`src/rtl/cl_pkg.sv`:
```
// Shared types and constants for the Camera Link capture front end.
// Holds the unpack phase and capture state encodings used by the framer.
package cl_pkg;

  localparam int unsigned CL_PIXEL_SIZE = 12;
  localparam int unsigned CL_BUNDLE_W   = 80;
  localparam int unsigned CL_TAP_W      = CL_BUNDLE_W / 2;
  localparam int unsigned CL_GROUP_W    = 4 * CL_PIXEL_SIZE;

  typedef enum logic [1:0] {
    CL_0,
    CL_1,
    CL_2,
    CL_INTERLINE
  } cl_state_e;

  typedef enum logic [1:0] {
    CapIdle,
    CapArmed,
    CapCapturing
  } cap_state_e;

  // Phase sequence while LVAL is high; INTERLINE behaves like PH0.
  function automatic cl_state_e cl_next_phase(cl_state_e cur);
    cl_state_e nxt;
    unique case (cur)
      CL_INTERLINE, CL_0: nxt = CL_1;
      CL_1:               nxt = CL_2;
      CL_2:               nxt = CL_0;
      default:            nxt = CL_1;
    endcase
    return nxt;
  endfunction

endpackage

```
`src/rtl/cl_tap_unpacker.sv`:
```
// Unpacks one 40-bit Camera Link tap into 3 or 4 packed 12-bit pixels per clock.
// Phase comes from the parent so both taps stay in lockstep.
module cl_tap_unpacker
  import cl_pkg::*;
(
  input  logic                  clk_85,
  input  logic                  reset,
  input  logic                  lval,
  input  cl_state_e             phase,
  input  logic [CL_TAP_W-1:0]   data,
  output logic [CL_GROUP_W-1:0] pixels
);

  logic [7:0] hold_q, hold_d;
  logic [7:0] pa, pb, pc, pd, pe;

  assign pa = data[39:32];
  assign pb = data[31:24];
  assign pc = data[23:16];
  assign pd = data[15:8];
  assign pe = data[7:0];

  always_comb begin
    hold_d = hold_q;
    pixels = '0;
    if (!lval) begin
      // Leftover bits never carry across a line boundary.
      hold_d = '0;
    end else begin
      unique case (phase)
        CL_INTERLINE, CL_0: begin
          pixels = {pa, pb, pc, pd, pe[7:4], 12'h000};
          hold_d = {4'h0, pe[3:0]};
        end
        CL_1: begin
          pixels = {hold_q[3:0], pa, pb, pc, pd, 12'h000};
          hold_d = pe;
        end
        CL_2: begin
          pixels = {hold_q, pa, pb, pc, pd, pe};
          hold_d = '0;
        end
        default: begin
          pixels = '0;
          hold_d = '0;
        end
      endcase
    end
  end

  always_ff @(posedge clk_85 or posedge reset) begin
    if (reset) begin
      hold_q <= '0;
    end else begin
      hold_q <= hold_d;
    end
  end

endmodule

```
`src/rtl/cl_line_framer.sv`:
```
// Camera Link Full front end: unpacks two taps into tagged pixel groups,
// gates whole frames on a capture request and checks line/frame geometry.
module cl_line_framer
  import cl_pkg::*;
#(
  parameter int unsigned PIXEL_SIZE  = 12,
  parameter int unsigned N_COL_SIZE  = 12,
  parameter int unsigned N_ROW_SIZE  = 11,
  parameter int unsigned LINE_PIXELS = 2560,
  parameter int unsigned FRAME_ROWS  = 1080
) (
  input  logic                    clk_85,
  input  logic                    reset,
  input  logic                    cl_fval,
  input  logic                    cl_lval,
  input  logic [7:0]              cl_port_a,
  input  logic [7:0]              cl_port_b,
  input  logic [7:0]              cl_port_c,
  input  logic [7:0]              cl_port_d,
  input  logic [7:0]              cl_port_e,
  input  logic [7:0]              cl_port_f,
  input  logic [7:0]              cl_port_g,
  input  logic [7:0]              cl_port_h,
  input  logic [7:0]              cl_port_i,
  input  logic [7:0]              cl_port_j,
  input  logic                    capture_en,
  output logic [4*PIXEL_SIZE-1:0] pixel_top,
  output logic [4*PIXEL_SIZE-1:0] pixel_btm,
  output logic                    pixel012_valid,
  output logic                    pixel3_valid,
  output logic [N_COL_SIZE-1:0]   l_col,
  output logic [N_COL_SIZE-1:0]   r_col,
  output logic [N_ROW_SIZE-1:0]   row,
  output logic                    frame_start,
  output logic                    frame_end,
  output logic                    line_err,
  output logic                    frame_err,
  output logic                    capturing
);

  localparam logic [N_COL_SIZE:0]   LinePix  = (N_COL_SIZE + 1)'(LINE_PIXELS);
  localparam logic [N_ROW_SIZE-1:0] FrameRow = N_ROW_SIZE'(FRAME_ROWS);

  logic [CL_BUNDLE_W-1:0] bundle;
  logic [CL_GROUP_W-1:0]  pix_top, pix_btm;

  cl_state_e  st_q, st_d;
  cap_state_e cap_q, cap_d;
  logic       fval_q, lval_q;
  logic       fval_rise, fval_fall, lval_fall;
  logic       four, show;

  logic [N_COL_SIZE-1:0] rcol_q, rcol_d, lcol_n, rcol_n, span;
  logic [N_COL_SIZE:0]   cnt_q, cnt_d;
  logic [N_COL_SIZE+1:0] cnt_sum;
  logic [N_ROW_SIZE-1:0] row_q, row_d;
  logic                  fs_d, fe_d, lerr_d, ferr_d;

  assign bundle = {cl_port_a, cl_port_b, cl_port_c, cl_port_d, cl_port_e,
                   cl_port_f, cl_port_g, cl_port_h, cl_port_i, cl_port_j};

  cl_tap_unpacker u_top (
    .clk_85 (clk_85),
    .reset  (reset),
    .lval   (cl_lval),
    .phase  (st_q),
    .data   (bundle[CL_BUNDLE_W-1:CL_TAP_W]),
    .pixels (pix_top)
  );

  cl_tap_unpacker u_btm (
    .clk_85 (clk_85),
    .reset  (reset),
    .lval   (cl_lval),
    .phase  (st_q),
    .data   (bundle[CL_TAP_W-1:0]),
    .pixels (pix_btm)
  );

  assign fval_rise = cl_fval & ~fval_q;
  assign fval_fall = ~cl_fval & fval_q;
  assign lval_fall = ~cl_lval & lval_q;
  assign four      = cl_lval & (st_q == CL_2);

  // Unpack phase, column tags and line pixel count.
  always_comb begin
    st_d    = cl_lval ? cl_next_phase(st_q) : CL_INTERLINE;
    span    = four ? N_COL_SIZE'(3) : N_COL_SIZE'(2);
    lcol_n  = (st_q == CL_INTERLINE) ? '0 : rcol_q + 1'b1;
    rcol_n  = lcol_n + span;
    rcol_d  = cl_lval ? rcol_n : '1;
    cnt_sum = {1'b0, cnt_q} + (N_COL_SIZE + 2)'(four ? 4 : 3);
    cnt_d   = '0;
    if (cl_lval) begin
      cnt_d = cnt_sum[N_COL_SIZE+1] ? '1 : cnt_sum[N_COL_SIZE:0];
    end
  end

  // Row counter; a line that ends together with FVAL still counts.
  always_comb begin
    row_d = row_q;
    if (fval_rise) begin
      row_d = '0;
    end else if (lval_fall && (cl_fval || fval_q) && (row_q != '1)) begin
      row_d = row_q + 1'b1;
    end
  end

  always_comb begin
    cap_d = cap_q;
    fs_d  = 1'b0;
    fe_d  = 1'b0;
    unique case (cap_q)
      CapIdle: begin
        if (capture_en) cap_d = CapArmed;
      end
      CapArmed: begin
        if (fval_rise) begin
          cap_d = CapCapturing;
          fs_d  = 1'b1;
        end
      end
      CapCapturing: begin
        if (fval_fall) begin
          cap_d = CapIdle;
          fe_d  = 1'b1;
        end
      end
      default: cap_d = CapIdle;
    endcase
    lerr_d = lval_fall && (cap_q == CapCapturing) && ((cnt_q != LinePix) || (st_q != CL_0));
    ferr_d = fe_d && (row_d != FrameRow);
    show   = cl_lval && (cap_d == CapCapturing);
  end

  assign row = row_q;

  always_ff @(posedge clk_85 or posedge reset) begin
    if (reset) begin
      st_q           <= CL_INTERLINE;
      cap_q          <= CapIdle;
      // Treat FVAL as already high so a frame in progress at reset release never looks like a rise.
      fval_q         <= 1'b1;
      lval_q         <= 1'b0;
      rcol_q         <= '1;
      cnt_q          <= '0;
      row_q          <= '0;
      pixel_top      <= '0;
      pixel_btm      <= '0;
      pixel012_valid <= 1'b0;
      pixel3_valid   <= 1'b0;
      l_col          <= '1;
      r_col          <= '1;
      frame_start    <= 1'b0;
      frame_end      <= 1'b0;
      line_err       <= 1'b0;
      frame_err      <= 1'b0;
      capturing      <= 1'b0;
    end else begin
      st_q           <= st_d;
      cap_q          <= cap_d;
      fval_q         <= cl_fval;
      lval_q         <= cl_lval;
      rcol_q         <= rcol_d;
      cnt_q          <= cnt_d;
      row_q          <= row_d;
      pixel_top      <= show ? pix_top : '0;
      pixel_btm      <= show ? pix_btm : '0;
      pixel012_valid <= show;
      pixel3_valid   <= show & four;
      l_col          <= show ? lcol_n : '1;
      r_col          <= show ? rcol_n : '1;
      frame_start    <= fs_d;
      frame_end      <= fe_d;
      line_err       <= lerr_d;
      frame_err      <= ferr_d;
      capturing      <= (cap_d == CapCapturing);
    end
  end

endmodule

```
`config.mk`:
```
export PLATFORM = ihp-sg13g2
export DESIGN_NAME = cl_line_framer
export DESIGN_NICKNAME = d
export VERILOG_FILES = /design/src/rtl/cl_pkg.sv /design/src/rtl/cl_tap_unpacker.sv /design/src/rtl/cl_line_framer.sv
export SDC_FILE = /design/constraint.sdc
export NUM_CORES = 1
export LEC_CHECK = 0
export ABC_AREA = 1
export BUFFER_PORTS_ARGS = -buffer_cell sg13g2_buf_2
export CORE_MARGIN = 24
export CORE_UTILIZATION = 45
export CTS_CLUSTER_SIZE = 8
export DETAILED_ROUTE_END_ITERATION = 7
export PLACE_DENSITY_LB_ADDON = 0.12
export SLEW_MARGIN = 15
export SYNTH_ARGS = -nofsm -noshare
export SYNTH_HDL_FRONTEND = slang
export SYNTH_SLANG_ARGS = --single-unit
```
`constraint.sdc`:
```
create_clock -name clk_85 -period 8.41 [get_ports clk_85]
set_clock_uncertainty 0.1 [all_clocks]
set_input_delay 1.682 -clock clk_85 [delete_from_list [all_inputs] [get_ports clk_85]]
set_output_delay 1.682 -clock clk_85 [all_outputs]
set_load 0.01 [all_outputs]
```
==> metrics.cfg, run 1 <==
[synthesis]
syn_nets = 886
syn_inst = 801
synth_mux_area_share_pct = 0
synth-seq-cells = 184
synth_largest_area_cell = dfrbpq_1
ys_seq_area_share_pct = 63.5
synth-xor-area-share_pct = 1.53
syn-cell-area_um2 = 14200
synth_comb_area_leader = simple AND/OR/NAND/NOR gates
synth.distinct_cells = 28
synth-simple-area-share_pct = 15.7
ys_warn_count = 1
synth-compound-area-share_pct = 13.3
avgSynthCellArea_um2 = 17.7
ys.flop_type = dfrbpq_1
synth_top_area_share_pct = 63.5
synth.top_cells.by_area = dfrbpq_1, a21oi_1, nand2_1

[power]
vdd_drop_max_uv = 1450
p_clk_share_pct = 35.8
leakagePower_nw = 909
seq_power_share_pct = 55.0
switching_power_mw = 0.427
cellPowerDensity_nw_per_um2 = 130
p_sw_share_pct = 18.2
power.share.combinational_pct = 9.2
internal_power_mw = 1.92

[worst_hold_path]
hp-start = cap_q[1]
hold_depth = 1
hold_path_end = frame_start
min-delay-path-class = flop to flop

[global_routing]
grt_remaining_overflow = 0
grt_pass1_vias = 6773
antenna_found_initial = 0
track_usage_pct = 8.56
grt_max_degree = 17
grt_pass1_wl_mm = 49.2

[finish]
drive_gt1_share_pct = 26.4
fillCellCount = 1681
stdcell_area_um2 = 18000
multi_input_area_um2 = 4330
regArea_um2 = 9010
synthToLayoutAreaGrowth_pct = 27.1
nets = 1202
antenna_cells = 0

[worst_setup_path]
path_max_fanout = 8
critPathArrivalTime_ps = 3460
r2r_cells = 12
critPathMostFrequentCell = buf_1
slowest_delay_ps = 260
timing.rr.start = st_q[1]
endpoint_kind = async pin
reg2reg_to = cnt_q[3]
slowest_stage = buf_1
critPathLaunchType = primary input
r2r_slack_ps = 6240
path_cells = buf_2 > inv_1 > buf_1 > buf_1 > buf_1 > buf_1 > buf_1 > buf_1 > buf_1
cp.required_ps = 8500
worst-setup-path-type = primary input to async pin

[sta]
period_needed_ps = 3370
layout_setup_ws_ps = 5040
maxSlewHeadroom_pct = 83.5
finalHoldViolCount = 0
rsz0062_at_grt = false
finalSetupViolations = 0
fin_crit_sh_pct = 40.1
drv_fanout = 1
slew_viol_final = 0
tightest_slew_ps = 413
final.setup.tns_ps = 0
fmax_mhz = 297

[status]
violations = max-fanout violations
status = finished with violations

[drt]
first_pass_iters = 4
wl_metal3_mm = 15.7
metal2Wirelength_mm = 17.1
drcViolationCount = 0
ant_nets = 0
via_count = 6520
wirelength_mm = 33.4
wire_per_inst_um = 29.7
drtIter0Drc = 269
metal4_length_um = 577
vias_per_cell = 5.81

[floorplanning]
dieArea_um2 = 50900
ios = 223
core-area_um2 = 30900
fp.dieH_um = 226
rows = 46
well_tap_count = 0
fp.dieW_um = 226
start_util_pct = 46.0

[clock_tree]
cts_sinks = 184
cts-root-buf = buf_8
post-cts-setup-buffers = 0
clock_latency_ps = 370
cts_resized = 0
cts_tree = done
cts_hold_buf = 0
cts_max_level = 5
clk_path_buf_depth = 3
cts.clk_slew.worst_paths_ps = 30
cts_inserted_buffers = 49

[placed_design]
port_buffers = 222
placed_area_um2 = 16500
gp_congestion = 0.593
dp_hpwl_mm = 26.4
pre_cts_slack_ps = 4630

[job]
drv_cap = 0

cells in the mapped netlist, types with 3 or more instances:
master,instances
nand2_1,117
nor3_1,7
nand2_2,4
buf_1,40
dfrbpq_1,184
and2_1,3
o21ai_1,9
nor2_1,90
nand4_1,7
xnor2_1,10
inv_1,90
nor4_1,3
a22oi_1,72
nor2b_1,17
nor2_2,4
nand2b_1,6
a21oi_1,95
a21oi_2,10
nor3_2,3
nand3_1,18
xor2_1,5
metrics by stage:
step | utilization [%] | power, mW | instances | hold slack, ps
3_3_place_gp | 53.4 | 1.52 | 1066 | 181
6_report | 58.4 | 2.35 | 1123 | 184
4_1_cts | 58.4 | 2.36 | 1123 | 184
2_1_floorplan | - | 1.43 | 801 | 166
5_1_grt | 58.4 | 2.43 | 1123 | 207
3_5_place_dp | 53.4 | 1.52 | 1066 | 176
how the worst max path moves through the flow:
stage                     slack, ps       endpoint  depth (start not counted)  startpoint
final                          5040  pixel_btm[29]                          9       reset
after global routing           4900  pixel_btm[29]                          9       reset
after CTS                      5030  pixel_btm[29]                          9       reset
after detailed placement       4630  pixel_btm[26]                          9       reset
after global placement         4700  pixel_btm[26]                          9       reset
after floorplan                3300       cap_q[0]                          1       reset
cell usage in the layout, fill, tap and decap left out, types with 6 or more instances in the layout:
cell,synthesis,layout
buf_16,0,16
a21oi_1,95,95
a21oi_2,10,10
o21ai_1,9,9
a22oi_1,72,72
buf_2,0,222
nor3_1,7,7
nand4_1,7,7
nand3_1,18,18
nand2_1,117,117
nand2b_1,6,6
xnor2_1,10,10
inv_1,90,98
buf_1,40,85
buf_8,1,33
dfrbpq_1,184,184
nor2_1,90,90
nor2b_1,17,17
layout make-up:
cell class | instances | share of cell area, %
clock buffer | 49 | 8.34
clock inverter | 8 | 0.241
inverter | 93 | 2.92
multi-input combinational | 482 | 24.0
sequential | 184 | 50.0
timing repair buffer | 307 | 14.6
kinds of logic (layout without fill, tap and decap cells):
group | count (synthesis) | in the layout
AO/OA/AOI/OAI | 187 | 187
buffers and inverters | 135 | 457
XOR/XNOR | 15 | 15
flip-flops | 184 | 184
AND/OR/NAND/NOR | 280 | 280
flip-flops by register name (all words and copies together) (netlist names), 2 cells and up:
signal and flops:
pixel_top 48, u_top.hold_q 8, row 11, l_col 12, cnt_q 13, pixel_btm 48, r_col 12, rcol_q 12
st_q 2, u_btm.hold_q 8, cap_q 2
power by group through the flow:
| stage | logic, mW | registers, mW | clock network (mW) |
|---|---|---|---|
| 2_1_floorplan | 0.113 | 1.31 | 0 |
| 3_3_place_gp | 0.217 | 1.30 | 0 |
| 3_5_place_dp | 0.219 | 1.30 | 0 |
| 4_1_cts | 0.220 | 1.29 | 0.850 |
| 5_1_grt | 0.243 | 1.29 | 0.890 |
| 6_report | 0.217 | 1.29 | 0.840 |
per-layer routing:
layer	global-route usage (%)	share of wire [%]
Metal5	0	0
Metal2	20.5	51
Metal4	0	1.7
Metal3	14.4	47
worst max-delay path, delay by kind of cell:
kind / cells / cell delay [ps]
buf+inv: 9 / 1780
No activity file was read; power rests on OpenSTA's default activity.
==> inputs of run 2 (changes only) <==
==> constraint.sdc (replaced) <==
create_clock -name clk_85 -period 3 [get_ports clk_85]
set_clock_uncertainty 0.1 [all_clocks]
set_input_delay 0.6 -clock clk_85 [delete_from_list [all_inputs] [get_ports clk_85]]
set_output_delay 0.6 -clock clk_85 [all_outputs]
set_load 0.01 [all_outputs]
==> run 2 against run 1 <==
The run still ends with max-fanout violations unresolved; die area unchanged; hold slack better by 7.4 ps; power rose to 2.8 times the previous value; clock power rose to 2.8 times the previous value; non-clock buffer count up 6; largest cell class unchanged.
==> metrics.cfg, run 2 (synthesis gave the netlist of run 1 again) <==
[clock_tree]
cts_hold_buf = 0
cts_inserted_buffers = 49
cts-root-buf = buf_8
cts_sinks = 184
cts_max_level = 5
clock_latency_ps = 370
cts_tree = done
clk_path_buf_depth = 3
cts_resized = 0
post-cts-setup-buffers = 0
cts.clk_slew.worst_paths_ps = 30

[worst_setup_path]
reg2reg_to = cnt_q[8]
timing.rr.start = st_q[1]
path_max_fanout = 8
r2r_slack_ps = 950
endpoint_kind = flop
r2r_cells = 13
critPathLaunchType = primary input
critPathArrivalTime_ps = 2290
cp.required_ps = 3150
worst-setup-path-type = primary input to flop

[finish]
nets = 1208
final_cells = 1129
reg_top3 = pixel_btm x48, pixel_top x48, cnt_q x13
layout_commonest_cell = buf_2
antenna_cells = 0
final_cell_mix = buf_2, dfrbpq_1, nand2_1
synthToLayoutAreaGrowth_pct = 27.4
drive_gt1_share_pct = 26.3

[floorplanning]
fp.dieH_um = 226
ios = 223
dieArea_um2 = 50900
fp.dieW_um = 226
well_tap_count = 0
core-area_um2 = 30900
start_util_pct = 46.0
rows = 46

[sta]
fmax_mhz = 466
maxSlewHeadroom_pct = 87.9
finalHoldViolCount = 0
drv_fanout = 1
tightest_slew_ps = 302
period_needed_ps = 2150
finalSetupViolations = 0
final.setup.tns_ps = 0
slew_viol_final = 0
fin_crit_sh_pct = 71.5
rsz0062_at_grt = false

[global_routing]
grt_pass1_vias = 6672
grt_max_degree = 17
grt_remaining_overflow = 0
antenna_found_initial = 0
grt_pass1_wl_mm = 49.0
track_usage_pct = 8.52

[placed_design]
port_buffers = 222
dp_hpwl_mm = 26.5
gp_congestion = 0.587
dpl.cell_count = 1072

[worst_hold_path]
hold_path_end = frame_start
hold_depth = 1
hp-start = cap_q[1]
min-delay-path-class = flop to flop

[drt]
first_pass_iters = 4
vias_per_cell = 5.70
top_layer = Metal4
wire_per_inst_um = 29.5
metal4_length_um = 599
metal2Wirelength_mm = 17.3
drcViolationCount = 0
drtIter0Drc = 293
wirelength_mm = 33.3
ant_nets = 0
via_count = 6438
wl_metal3_mm = 15.4

[power]
cellPowerDensity_nw_per_um2 = 363
leakagePower_nw = 907
vdd_drop_max_uv = 10300

[job]
drv_cap = 0

[status]
status = finished with violations
violations = max-fanout violations

## run 2: changes by cell type in the layout (fill, tap and decap cells not counted)
| cell | before | now |
|---|---|---|
| buf_1 | 85 | 91 |
| inv_1 | 98 | 97 |
| inv_2 | 1 | 2 |
## run 2: final cells by class
class | count | area [µm²]
multi-input combinational | 482 | 4330
sequential | 184 | 9010
inverter | 93 | 528
clock buffer | 49 | 1500
timing repair buffer | 313 | 2670
fill | 1673 | 12800
clock inverter | 8 | 43.5
## run 2: worst max-delay path by stage
stage             from       end  slack [ps]  cells after the start
6_report       cl_lval  cnt_q[8]         850                     13
3_3_place_gp   cl_lval  cnt_q[9]         550                     13
2_1_floorplan    reset  cap_q[0]         500                      1
3_5_place_dp   cl_lval  cnt_q[8]         500                     13
4_1_cts        cl_lval  cnt_q[8]         910                     13
5_1_grt        cl_lval  cnt_q[6]         740                     13
## run 2: per-stage QoR
stage               cell area (µm²)  utilization (%)  setup slack [ps]  total power [mW]  hold slack [ps]
finish                        18100             58.6               854              6.57              192
global route                  18100             58.6               739              6.79              215
CTS                           18100             58.6               905              6.61              191
detailed placement            16500             53.6               495              4.26              184
global placement              16500             53.6               553              4.26              177
floorplan                     14200                -               504              3.98              166
## run 2: where the power goes
part | switching [mW] | total, mW | internal [mW]
logic | 0.383 | 0.609 | 0.227
clock network | 0.749 | 2.34 | 1.59
registers | 0.0515 | 3.62 | 3.57
## run 2: worst max-delay path: stages
cell and delay, ps:
buf_2 130, inv_8 50, nor2_2 90, nor2_2 60, nand2_2 50, nand4_1 200
nor3_2 180, nand3_1 230, nor3_2 170, nand3_1 100, buf_1 160, buf_1 190
a21oi_2 80
## run 2: metal layers
metal / vias to the layer above / track usage [%]
Metal4: 0 / 0
Metal3: 90 / 14.0
Metal2: 2915 / 20.8
Metal1: 3433 / -
Metal5: - / 0
